==> src/rtl/ifu_fetch.sv <==
// Instruction fetch stage: owns the architectural PC, issues one icache fetch
// at a time and hands {inst, pc, fault} to decode over valid/ready. Redirects
// from later stages replace the PC and squash any response still in flight.
//
// Ports
//   clk, rst_n        clock, synchronous active-low reset
//   ifu_arvalid/ready fetch address handshake, ifu_raddr = pc word address
//   ifu_rvalid/rready instruction response handshake, ifu_rdata/ifu_rresp payload
//   redirect_valid/pc PC redirect from branch/jump/trap logic
//   idu_valid/ready   decode handshake, idu_inst/idu_pc/idu_fault payload
module ifu_fetch #(
  parameter int unsigned DATA_LEN = 32,
  parameter logic [31:0] RESET_PC = 32'h8000_0000
) (
  input  logic                clk,
  input  logic                rst_n,
  output logic                ifu_arvalid,
  input  logic                ifu_arready,
  output logic [DATA_LEN-3:0] ifu_raddr,
  input  logic                ifu_rvalid,
  output logic                ifu_rready,
  input  logic [31:0]         ifu_rdata,
  input  logic [2:0]          ifu_rresp,
  input  logic                redirect_valid,
  input  logic [DATA_LEN-1:0] redirect_pc,
  output logic                idu_valid,
  input  logic                idu_ready,
  output logic [31:0]         idu_inst,
  output logic [DATA_LEN-1:0] idu_pc,
  output logic                idu_fault
);

  localparam int unsigned INST_W = 32;
  localparam logic [DATA_LEN-1:0] RESET_PC_EXT = DATA_LEN'(RESET_PC);
  localparam logic [DATA_LEN-1:0] PC_STEP      = DATA_LEN'(4);
  localparam logic [DATA_LEN-1:0] ALIGN_MASK   = ~DATA_LEN'(3);

  typedef enum logic [2:0] {
    S_BOOT  = 3'd0,
    S_REQ   = 3'd1,
    S_WAIT  = 3'd2,
    S_HOLD  = 3'd3,
    S_STALL = 3'd4
  } state_e;

  state_e              state_q, state_d;
  logic [DATA_LEN-1:0] pc_q, pc_d;
  logic                drop_q, drop_d;
  logic [INST_W-1:0]   inst_q, inst_d;
  logic                fault_q, fault_d;

  logic                ar_hs, r_hs, idu_hs;
  logic [DATA_LEN-1:0] redir_pc;

  assign ar_hs    = (state_q == S_REQ)  && ifu_arready;
  assign r_hs     = (state_q == S_WAIT) && ifu_rvalid;
  assign idu_hs   = (state_q == S_HOLD) && idu_ready;
  assign redir_pc = redirect_pc & ALIGN_MASK;

  // State register
  always_ff @(posedge clk) begin
    if (!rst_n) state_q <= S_BOOT;
    else        state_q <= state_d;
  end

  // Next-state logic; redirect beats an idu handshake in HOLD
  always_comb begin
    state_d = state_q;
    case (state_q)
      S_BOOT:  state_d = S_REQ;
      S_REQ:   if (ar_hs) state_d = S_WAIT;
      S_WAIT: begin
        if (r_hs) state_d = (drop_q || redirect_valid) ? S_REQ : S_HOLD;
      end
      S_HOLD: begin
        if (redirect_valid)  state_d = S_REQ;
        else if (idu_hs)     state_d = fault_q ? S_STALL : S_REQ;
      end
      S_STALL: if (redirect_valid) state_d = S_REQ;
      default: state_d = S_BOOT;
    endcase
  end

  // Output decode from the state register
  always_comb begin
    ifu_arvalid = (state_q == S_REQ);
    ifu_rready  = (state_q == S_WAIT);
    idu_valid   = (state_q == S_HOLD);
    ifu_raddr   = pc_q[DATA_LEN-1:2];
    idu_inst    = inst_q;
    idu_pc      = pc_q;
    idu_fault   = fault_q;
  end

  // Datapath next values: pc, stale-response drop flag, captured instruction
  always_comb begin
    pc_d    = pc_q;
    drop_d  = drop_q;
    inst_d  = inst_q;
    fault_d = fault_q;
    case (state_q)
      S_REQ: begin
        if (redirect_valid) begin
          pc_d = redir_pc;
          // request for the old PC already left; squash its response
          if (ar_hs) drop_d = 1'b1;
        end
      end
      S_WAIT: begin
        if (r_hs) begin
          if (drop_q || redirect_valid) begin
            drop_d = 1'b0;
            if (redirect_valid) pc_d = redir_pc;
          end else begin
            inst_d  = ifu_rdata;
            fault_d = |ifu_rresp;
          end
        end else if (redirect_valid) begin
          pc_d   = redir_pc;
          drop_d = 1'b1;
        end
      end
      S_HOLD: begin
        if (redirect_valid)          pc_d = redir_pc;
        else if (idu_hs && !fault_q) pc_d = pc_q + PC_STEP;
      end
      S_STALL: if (redirect_valid) pc_d = redir_pc;
      default: ;
    endcase
  end

  // Datapath registers
  always_ff @(posedge clk) begin
    if (!rst_n) begin
      pc_q    <= RESET_PC_EXT;
      drop_q  <= 1'b0;
      inst_q  <= '0;
      fault_q <= 1'b0;
    end else begin
      pc_q    <= pc_d;
      drop_q  <= drop_d;
      inst_q  <= inst_d;
      fault_q <= fault_d;
    end
  end

endmodule

==> config.mk <==
export PLATFORM = asap7
export DESIGN_NAME = ifu_fetch
export DESIGN_NICKNAME = d
export VERILOG_FILES = /design/src/rtl/ifu_fetch.sv
export SDC_FILE = /design/constraint.sdc
export NUM_CORES = 1
export LEC_CHECK = 0
export BUFFER_PORTS_ARGS = -buffer_cell BUFx2_ASAP7_75t_R
export CAP_MARGIN = 0
export CORE_MARGIN = 1.2
export CORE_UTILIZATION = 52
export CORNER = BC
export DETAILED_ROUTE_END_ITERATION = 8
export PLACE_DENSITY = 0.92
export SETUP_SLACK_MARGIN = 50.0
export SYNTH_ARGS = -nofsm -noshare
export SYNTH_HDL_FRONTEND = slang
export SYNTH_SLANG_ARGS = --single-unit
export TNS_END_PERCENT = 50
==> constraint.sdc <==
# times in ps, capacitances in fF
create_clock -name clk -period 510 [get_ports clk]
set_input_delay 51 -clock clk [delete_from_list [all_inputs] [get_ports clk]]
set_output_delay 51 -clock clk [all_outputs]
set_load 5 [all_outputs]
==> results of run 1 <==
## registers in the layout, indices dropped and copies added, names as in the netlist
register,flops
drop_q,1
idu_pc,30
state_q,3
idu_inst,32
idu_fault,1
## layer usage
metal | GRT usage (%) | up-vias
M1 | - | 1860
M3 | 18.1 | 424
M7 | 0 | -
M5 | 3.81 | 0
M2 | 22.9 | 2483
M6 | 0 | 0
M4 | 4.16 | 76
## cells by family after synthesis
group | after synthesis | share of synthesized area (%)
AO/OA/AOI/OAI | 137 | 27.2
other | 1 | 0.0782
XOR/XNOR | 1 | 0.313
buffers and inverters | 147 | 15.3
AND/OR/NAND/NOR | 135 | 22.2
flip-flops | 67 | 34.9
## where the power goes
part	internal, mW	total [mW]	switching (mW)
registers	0.224	0.245	0.0204
logic	0.0786	0.185	0.106
clock network	0.0973	0.177	0.0797
## final cells by class
type / count / area (sq um)
Timing Repair Buffer: 167 / 12.2
Inverter: 79 / 3.47
Tie cell: 2 / 0.0875
Clock buffer: 13 / 1.88
Multi-Input combinational cell: 273 / 27.8
Clock inverter: 3 / 0.248
Sequential cell: 67 / 19.5
Fill cell: 535 / 35.7
Tap cell: 74 / 2.16
## synth_stat cells (all sizes together), types with 3 or more instances
library cell | count | area [sq um]
AND2 | 9 | 0.787
AND3 | 10 | 0.875
AND4 | 3 | 0.306
AO21 | 31 | 2.73
AO22 | 8 | 1.05
AO32 | 16 | 1.87
AOI21 | 7 | 0.816
BUF | 68 | 5.09
DFFHQN | 67 | 19.5
INV | 79 | 3.47
NAND2 | 45 | 3.94
NOR2 | 9 | 0.787
OA21 | 18 | 1.84
OA211 | 40 | 4.67
OAI21 | 12 | 1.40
OR2 | 9 | 0.787
OR3 | 24 | 2.10
OR4 | 18 | 1.85
OR5 | 7 | 0.816
## through the flow
step                      instances  instance area (sq um)  worst slack [ps]  hold slack, ps
after global placement          662                   65.2               220            44.8
after global routing            678                   67.4               205            18.0
after detailed placement        662                   65.2               217            45.0
after CTS                       678                   67.4               225            19.7
after floorplan                 489                   56.0               279            42.7
final                           678                   67.4               207            21.0
## worst max-delay path, stage by stage, from the launching register on
cell and delay (ps):
DFFHQNx1 61, INVx2 21, AND3x1 27, NAND2x1 10, OR3x2 83, NAND2x1 29
OA211x2 24
## how the worst max path moves through the flow
stage,to,start,slack [ps]
final,idu_inst[19],state_q[1],207
after global placement,idu_pc[19],redirect_valid,220
after detailed placement,idu_pc[19],redirect_valid,217
after global routing,idu_inst[17],state_q[1],205
after floorplan,idu_pc[31],idu_pc[17],279
after CTS,idu_inst[12],state_q[1],225
==> results.md, run 1 <==
- # diodes: 0
- WL M2: 480 um
- Flop2flop setup slack: 207 ps
- Total gr overflow: 0
- Slew margin rel.: between 20% and 30%
- Clock buffer depth: 2
- Req. time, crit path: approximately 550 ps
- Hold_sp: redirect_pc[7]
- Worst EP arrival: 340 ps
- Site Rows: 37
- M4 WL: 223 um
- Initial core utilization: 54.3%
- Layout cell share with drive strength beyond 1: 43.7%
- Flop and latch count out of synthesis: 67
- DR vias: 4,843
- CTS tree: done
- Die X: around 13 um
- Post-CTS Setup Inserts: 0
- Synth async-reset ratio: 0%
- Boundary pin count: 171
- Mapped Area: 55.9 sq um
- Drt total wl: about 1400 um
- Fin Clk Skew: 4.19 ps
- Hold Path Class: primary input to flop
- RSZ-0062 raised after global routing: false
- Status: complete, no violations
- Post-cts sizing count: 0
- Syn-to-layout area delta: 20.5%
- Final setup fails: 0
- Commonest cells after routing, fill and taps aside: 175 x BUFx2, 78 x INVx1, 67 x DFFHQNx1, 45 x NAND2x1, 40 x OA211x2
- Total power: 607 uW
- Critical path class: flop to flop
- Hpwl dp: a little over 1000 um
- First-pass GRT wire length: roughly 2200 um
- FF-to-FF End: idu_inst[19]
- Main synth FF type: DFFHQNx1
- Crit Path Max Fanout: 66
- IO Port Bufs: 166
- Max Cap Viol: 0
- Setup_tns: 0 ps
- Yosys Warn Count: 1
- Final design utilization: between 60% and 70%
- Worst flop-to-flop path startpoint: state_q[1]
- TritonRoute pass-1 iters: 4
- Die ar.: 163 sq um
- Wirelength per Cell: ~2.0 um
- Largest net degree at the start of global routing: 67
- Final ANT Viol Nets: 0
- Max Fclk: 3300 MHz
- Total CTS buffers: 9
- Top layer in use: M5
- Fin. max-slew vios: 0
- Mean post-synth cell area: between 0.1 and 0.15 sq um
- Vias per std cell: 7.14
- Seq/Total Area, Yosys: roughly a third
- Tmin final: 303 ps
- Post-synth cell types: 31
- Actual slew at the worst max-slew pin: 230 ps
- Core area: roughly 100 sq um
- End of the worst hold path: idu_pc[7]
- RePlAce Congestion: around 0.55
- DRC Markers: 0
- WHS Path Cells: 3
- Hold-fix buffers at CTS: 0
- Max H-tree Level: 3
- WL M3: about 600 um
- Post-Synthesis Cells: 488
- Most common cell after layout, fill and taps aside: BUFx2
- CTS root buffer: BUFx2
- Peak VDD IR: 3.05 mV
- Vias in the first global route: 4,549
- DIE HEIGHT: 12.8 um
- Sink Count: 67
- CP Capture Type: flop
- Starting DRT DRC Count: 106
- Pwr per Cell Area: 9010 mW/mm^2
- Leak: slightly above 40 nW
- Clk slew on worst S/H paths: 28 ps
- Final layout net count: 672
- Clk Latency, worst-skew pair: 47 ps
- Hold Vio Cnt, Final: 0
- Startpoint types: flop
- Total track usage: 9.96%
- Reg2Reg Depth: 6
- Final Cycle Share: between 50% and 60%
(Power assumes the default switching activity.)
==> inputs of run 2 (changes only) <==
--- a/config.mk
+++ b/config.mk
@@ -5,13 +5,14 @@
 export SDC_FILE = /design/constraint.sdc
 export NUM_CORES = 1
 export LEC_CHECK = 0
+export ABC_AREA = 1
 export BUFFER_PORTS_ARGS = -buffer_cell BUFx2_ASAP7_75t_R
 export CAP_MARGIN = 0
 export CORE_MARGIN = 1.2
 export CORE_UTILIZATION = 52
 export CORNER = BC
 export DETAILED_ROUTE_END_ITERATION = 8
-export PLACE_DENSITY = 0.92
+export PLACE_DENSITY = 0.9
 export SETUP_SLACK_MARGIN = 50.0
 export SYNTH_ARGS = -nofsm -noshare
 export SYNTH_HDL_FRONTEND = slang
==> constraint.sdc (replaced) <==
# times in ps, capacitances in fF
create_clock -name clk -period 289 [get_ports clk]
set_input_delay 28.9 -clock clk [delete_from_list [all_inputs] [get_ports clk]]
set_output_delay 28.9 -clock clk [all_outputs]
set_load 5 [all_outputs]
==> results.md, run 2 <==
- Status: complete, no violations
- Area leader, netlist: DFFHQNx1
- CTS root buffer: BUFx4
- Flop and latch count out of synthesis: 67 (unchanged)
- Fillers: 601 (+12%)
- Max reg flops: 32 (unchanged)
- Site Rows: 41 (+11%)
- Syn-to-layout area delta: 24.4%
- Fin. max-slew vios: 0 (unchanged)
- Die X: 13.7 um (+7.0%)
- Initial core utilization: 53.4% (-0.92 points)
- GRT M2 Usage: 22.4% (-0.55 points)
- Clk Latency, worst-skew pair: 48 ps (about the same)
- Total gr overflow: 0 (unchanged)
- DRC Markers: 0 (unchanged)
- Starting DRT DRC Count: 57 (-46%)
- Post-synth cell types: 31 (unchanged)
- Slew margin rel.: 48.4% (+20 points)
- Switching Share: 41.5% (+7.5 points)
- Multi-input logic area: 38.1 sq um (+37%)
- DR vias: 5,436 (+12%)
- Clk slew on worst S/H paths: 20 ps (-7 ps)
- Total CTS buffers: 9 (unchanged)
- Net switching power: 557 uW (+170%)
- Tmin final: 231 ps (-72.0 ps)
- Layout cell share with drive strength beyond 1: 38.9% (-4.8 points)
- Pre-CTS setup slack: 56.2 ps (-161 ps)
- Commonest cells after routing, fill and taps aside: 204 x BUFx2, 78 x NAND2x1, 76 x INVx1, 67 x DFFHQNx1, 66 x AOI21x1
- Part of the power in registers: 35.8% (-4.6 points)
- Sink Count: 67 (unchanged)
- Routing usage on M3: 20.6% (+2.4 points)
- Yosys Warn Count: 1 (unchanged)
- Count leader, synth: NAND2x1
- DIE HEIGHT: 13.7 um (+7.0%)
- Leak: 48.1 nW (+17%)
- Synth async-reset ratio: 0% (unchanged)
- Wirelength per Cell: 1.87 um (-7.0%)
- Largest net degree at the start of global routing: 40 (-40%)
- Clock buffer depth: 2 (unchanged)
- Mapped Area: 66.0 sq um (+18%)
- CTS tree: done
- Max H-tree Level: 3 (unchanged)
- Fin Clk Skew: 3.37 ps (-0.815 ps)
- RSZ-0062 raised after global routing: true
- Max Cap Viol: 0 (unchanged)
- Internal Power: 785 uW (+96%)
- Actual slew at the worst max-slew pin: 165 ps (-64.9 ps)
- Register area: 19.5 sq um (unchanged)
- IO Port Bufs: 166 (unchanged)
- Critical path class: flop to flop
- Final WS setup: 57.9 ps (-149 ps)
- CP Capture Type: flop
- Boundary pin count: 171 (unchanged)
- Total track usage: 10.2% (+0.23 points)
- Top cells by area, synth: DFFHQNx1 30%, AOI21x1 12%, OAI21x1 11%
- Dpl cell area: 76.8 sq um (+18%)
- Most common cell after layout, fill and taps aside: BUFx2
- Seq/Total Area, Yosys: 29.6% (-5.3 points)
- Final Cycle Share: 80.0% (+21 points)
- First-pass GRT wire length: 2450 um (+13%)
- Mean post-synth cell area: 0.114 sq um (-0.15%)
- GR Layer Usage M4: 3.81% (-0.35 points)
- Post-cts sizing count: 0 (unchanged)
- TritonRoute pass-1 iters: 4 (unchanged)
- Final setup fails: 0 (unchanged)
- Peak VDD IR: 7.75 mV (+150%)
- Gate power share: 42.3% (+12 points)
- Vias per std cell: 6.49 (-9.2%)
- Die ar.: 187 sq um (+15%)
- Most frequent cells after synthesis: 78 x NAND2x1, 76 x INVx1, 67 x DFFHQNx1, 66 x AOI21x1, 64 x NOR2x1
- Drt total wl: 1570 um (+15%)
- Req. time, crit path: 325 ps (-222 ps)
- Hold Path Class: primary input to flop
- Crit Path Max Fanout: 13 (-80%)
- Share of the synthesized area in the top cell type: 29.6% (-5.3 points)
- # diodes: 0 (unchanged)
- Vias in the first global route: 5,290 (+16%)
- Final ANT Viol Nets: 0 (unchanged)
- Startpoint types: flop
- Setup_tns: 0 ps (unchanged)
- Worst EP arrival: 267 ps (-73 ps)
- Core area: 124 sq um (+20%)
- Pwr per Cell Area: 16,300 mW/mm^2 (+81%)
- Total power: 1.34 mW (+120%)
- Final layout net count: 824 (+23%)
- Final instance area: 82.1 sq um (+22%)
- Main synth FF type: DFFHQNx1
- Post-Synthesis Cells: 577 (+18%)
- Hold Vio Cnt, Final: 0 (unchanged)
- RePlAce Congestion: 0.569 (+3.8%)
- GRT busiest layer: M2
- Clock power share: 21.9% (-7.3 points)
- Max Fclk: 4330 MHz (+31%)
- Hpwl dp: 1200 um (+18%)
[run 2: cell types whose count changed in the layout (fill, tap and decap cells not counted), sizes merged, moves of 12 or more]
cell	change
OA211	-40
AOI21	+59
OAI21	+51
OR4	-17
AO32	-15
OR3	-24
NAND2	+37
AND2	+12
BUF	+51
NOR2	+58
[run 2: final timing paths]
check,start,endpoint,slack [ps],depth (start not counted)
worst min register to register,idu_inst[4],idu_inst[4],36,1
worst max-delay path,state_q[2],state_q[1],58,11
worst min-delay path,redirect_pc[13],idu_pc[13],1,3
worst max register to register,state_q[2],state_q[1],58,11
[run 2: cells by family after synthesis]
group | synth area share [%]
flops | 29.6
buf+inv | 12.7
simple gates | 26.0
other cells | 0.0662
xor+xnor | 0.243
compound gates | 31.4
[run 2: area by class of cell]
type                       count  area share [%]
tap                           82            2.91
inverter                      81            4.46
tie                            2           0.107
clock buffer                  11            1.79
clock inverter                 5           0.621
multi-input combinational    370            46.4
timing repair buffer         220            20.0
sequential                    67            23.8
[run 2: routing by layer]
metal,vias up,wire [um]
M2,2793,540
M7,-,0
M1,2149,-
M4,75,220
M5,0,67
M6,0,0
M3,419,736
[run 2: through the flow]
stage          utilization [%]  hold slack (ps)  instances
2_1_floorplan                -             31.3        578
3_3_place_gp              62.1             35.8        778
3_5_place_dp              62.1             36.2        778
4_1_cts                   65.9            0.399        832
5_1_grt                   66.4            0.813        838
6_report                  66.4             1.09        838
[run 2: critical path: stages, from the launching register on]
cell,delay [ps]
DFFHQNx1,49
INVx2,14
NOR2x2,13
NAND2x2,18
NOR2x2,25
INVx2,11
BUFx3,25
NOR2x1,11
INVx1,9
AND2x2,20
OAI21x1,10
AOI21x1,9
[run 2: power groups by stage]
stage	Sequential [mW]	Clock, mW	Combinational (mW)
detailed placement	0.493	0	0.544
global placement	0.492	0	0.536
floorplan	0.487	0	0.451
global route	0.482	0.305	0.590
finish	0.480	0.294	0.568
CTS	0.479	0.296	0.556
[run 2: timing repair]
item                                    4_1_cts  5_1_grt
hold buffers                                 38        0
endpoints found under the hold margin        37        0
endpoints found under the setup margin        0       14
setup buffers                                 0        6
==> inputs of run 3 (changes only) <==
==> constraint.sdc (replaced) <==
# times in ps, capacitances in fF
create_clock -name clk -period 240 [get_ports clk]
set_input_delay 24 -clock clk [delete_from_list [all_inputs] [get_ports clk]]
set_output_delay 24 -clock clk [all_outputs]
set_load 5 [all_outputs]
==> results.md, run 3 (synthesis results as in run 2) <==
- Status: complete, no violations
- Slew margin rel.: 54.1% (+5.7 points)
- Part of the power in registers: 32.6% (-3.2 points)
- Final ANT Viol Nets: 0 (unchanged)
- Most common cell after layout, fill and taps aside: BUFx2
- Worst EP arrival: 236 ps (-32 ps)
- Max Cap Viol: 0 (unchanged)
- DIE HEIGHT: 13.7 um (unchanged)
- Fin. max-slew vios: 0 (unchanged)
- Hold Path Class: primary input to flop
- WL M3: 914 um (+24%)
- Startpoint types: flop
- M4 WL: 226 um (+2.7%)
- # diodes: 0 (unchanged)
- Post-Place Cells: 779 (+0.13%)
- RSZ-0062 raised after global routing: true
- Final Cycle Share: 83.6% (+3.6 points)
- Final setup fails: 0 (unchanged)
- Total CTS buffers: 9 (unchanged)
- CP max stage cell: DFFHQNx2
- Internal Power: 1.05 mW (+34%)
- Vias per std cell: 6.63 (+2.2%)
- Hpwl dp: 1240 um (+3.5%)
- DR vias: 5,885 (+8.3%)
- DRC Markers: 0 (unchanged)
- Initial core utilization: 53.4% (unchanged)
- Commonest cells after routing, fill and taps aside: 217 x BUFx2, 75 x INVx1, 66 x NAND2x1, 66 x AOI21x1, 66 x DFFHQNx1
- Critical path class: flop to flop
- RePlAce Congestion: 0.586 (+2.8%)
- GR Layer Usage M4: 3.59% (-0.22 points)
- IO Port Bufs: 166 (unchanged)
- Pwr per Cell Area: 19,800 mW/mm^2 (+21%)
- Total track usage: 11.9% (+1.7 points)
- Core area: 124 sq um (unchanged)
- Total gr overflow: 0 (unchanged)
- Layout cell share with drive strength beyond 1: 44.7% (+5.8 points)
- Die X: 13.7 um (unchanged)
- Req. time, crit path: 275 ps (-50 ps)
- Clk slew on worst S/H paths: 20 ps (about the same)
- Drt total wl: 1840 um (+17%)
- Hold Vio Cnt, Final: 0 (unchanged)
- Finished Layout Cells: 888 (+6.0%)
- Clock power share: 20.4% (-1.5 points)
- Boundary pin count: 171 (unchanged)
- Tmin final: 201 ps (-30.5 ps)
- Fin Clk Skew: 3.50 ps (+0.132 ps)
- Leak: 58.6 nW (+22%)
- CTS root buffer: BUFx4
- WL M2: 590 um (+9.3%)
- CTS tree: done
- Actual slew at the worst max-slew pin: 147 ps (-18.2 ps)
- Setup_tns: 0 ps (unchanged)
- Worst path max stage delay: 52 ps (+2 ps)
- Final layout net count: 874 (+6.1%)
- First-pass GRT wire length: 2810 um (+15%)
- Vias in the first global route: 5,781 (+9.3%)
- Worst-path cell chain: NOR2x2 -> NAND2x2 -> INVx4 -> AOI21x1 -> NOR2x2 -> BUFx6f -> BUFx6f -> AO21x1 -> AOI21x1
- Max Fclk: 4990 MHz (+15%)
- CP Capture Type: flop
- TritonRoute pass-1 iters: 4 (unchanged)
- Switching Share: 40.9% (-0.63 points)
- Fillers: 515 (-14%)
- Starting DRT DRC Count: 78 (+37%)
- WHS Path Cells: 4 (+1)
- Crit Path Max Fanout: 5 (-8)
- Sink Count: 67 (unchanged)
- Peak VDD IR: 11.9 mV (+54%)
- Net switching power: 728 uW (+31%)
- Routing usage on M3: 25.6% (+5.0 points)
- Syn-to-layout area delta: 36.3%
- Max reg flops: 32 (unchanged)
- Reg2Reg Depth: 9 (-2)
- Wirelength per Cell: 2.07 um (+11%)
- Die ar.: 187 sq um (unchanged)
- Gate power share: 47.0% (+4.7 points)
- GRT busiest layer: M3
- Clk Latency, worst-skew pair: 48 ps (about the same)
- Max H-tree Level: 3 (unchanged)
- Site Rows: 41 (unchanged)
- GRT M2 Usage: 24.2% (+1.9 points)
- Clock buffer depth: 2 (unchanged)
- Largest net degree at the start of global routing: 38 (-5.0%)
## run 3: changes by cell type in the layout (fill, tap and decap cells not counted), sizes merged
| cell | delta |
|---|---|
| BUF | +49 |
| CKINVDC | +1 |
| INV | -1 |
| NOR2 | +1 |
## run 3: layer usage
layer	up-vias	share of wire, %
M1	2250	-
M2	3047	32
M3	476	50
M4	110	12
M5	2	5.8
M6	0	0
M7	-	0
## run 3: cell type report
| class | count | area, sq um | area share (%) |
|---|---|---|---|
| repair inverters | 1 | 0.0875 | 0.0972 |
| flip-flops and latches | 67 | 19.6 | 21.7 |
| inverters | 81 | 3.76 | 4.18 |
| tie cells | 2 | 0.0875 | 0.0972 |
| clock buffers | 12 | 1.59 | 1.77 |
| repair buffers | 268 | 22.7 | 25.3 |
| multi-input cells | 371 | 39.1 | 43.5 |
| clock inverters | 4 | 0.656 | 0.729 |
| well taps | 82 | 2.39 | 2.66 |
## run 3: power by group through the flow
stage | Clock, mW | Combinational [mW] | Sequential, mW
after floorplan | 0 | 0.565 | 0.587
after global placement | 0 | 0.665 | 0.593
after detailed placement | 0 | 0.674 | 0.595
after CTS | 0.364 | 0.808 | 0.580
after global routing | 0.376 | 0.865 | 0.584
final | 0.364 | 0.837 | 0.580
## run 3: stage by stage
step           worst slack (ps)  power, mW  utilization, %  hold WS [ps]  area, sq um
6_report                   39.4       1.78            72.7          1.28         90.0
2_1_floorplan              43.8       1.15               -          26.4         66.9
5_1_grt                    35.1       1.83            72.7        0.0525         90.0
3_3_place_gp               25.6       1.26            62.8          35.8         77.7
4_1_cts                    42.9       1.75            71.4        0.0854         88.3
3_5_place_dp               21.7       1.27            62.8          36.3         77.7
## run 3: critical path: cells and delay by family (launching register included)
family / cells / cell delay (ps)
AO/OA/AOI/OAI: 3 / 42
buffers and inverters: 3 / 41
flip-flops: 1 / 52
AND/OR/NAND/NOR: 3 / 49
## run 3: worst paths after layout
path                       from      endpoint  slack, ps
setup reg to reg     state_q[1]    idu_pc[24]         39
hold reg to reg    idu_inst[24]  idu_inst[24]         36
setup / recovery     state_q[1]    idu_pc[24]         39
hold / removal    ifu_rdata[22]  idu_inst[22]          1
## run 3: repair_timing
action                                  CTS  global route
hold endpoints to repair                 38             4
endpoints found under the setup margin   68            66
resized for setup                        38            12
hold buffers                             48             4
pin swaps                                14            13
setup buffers                            24             7
gates cloned                              8             2
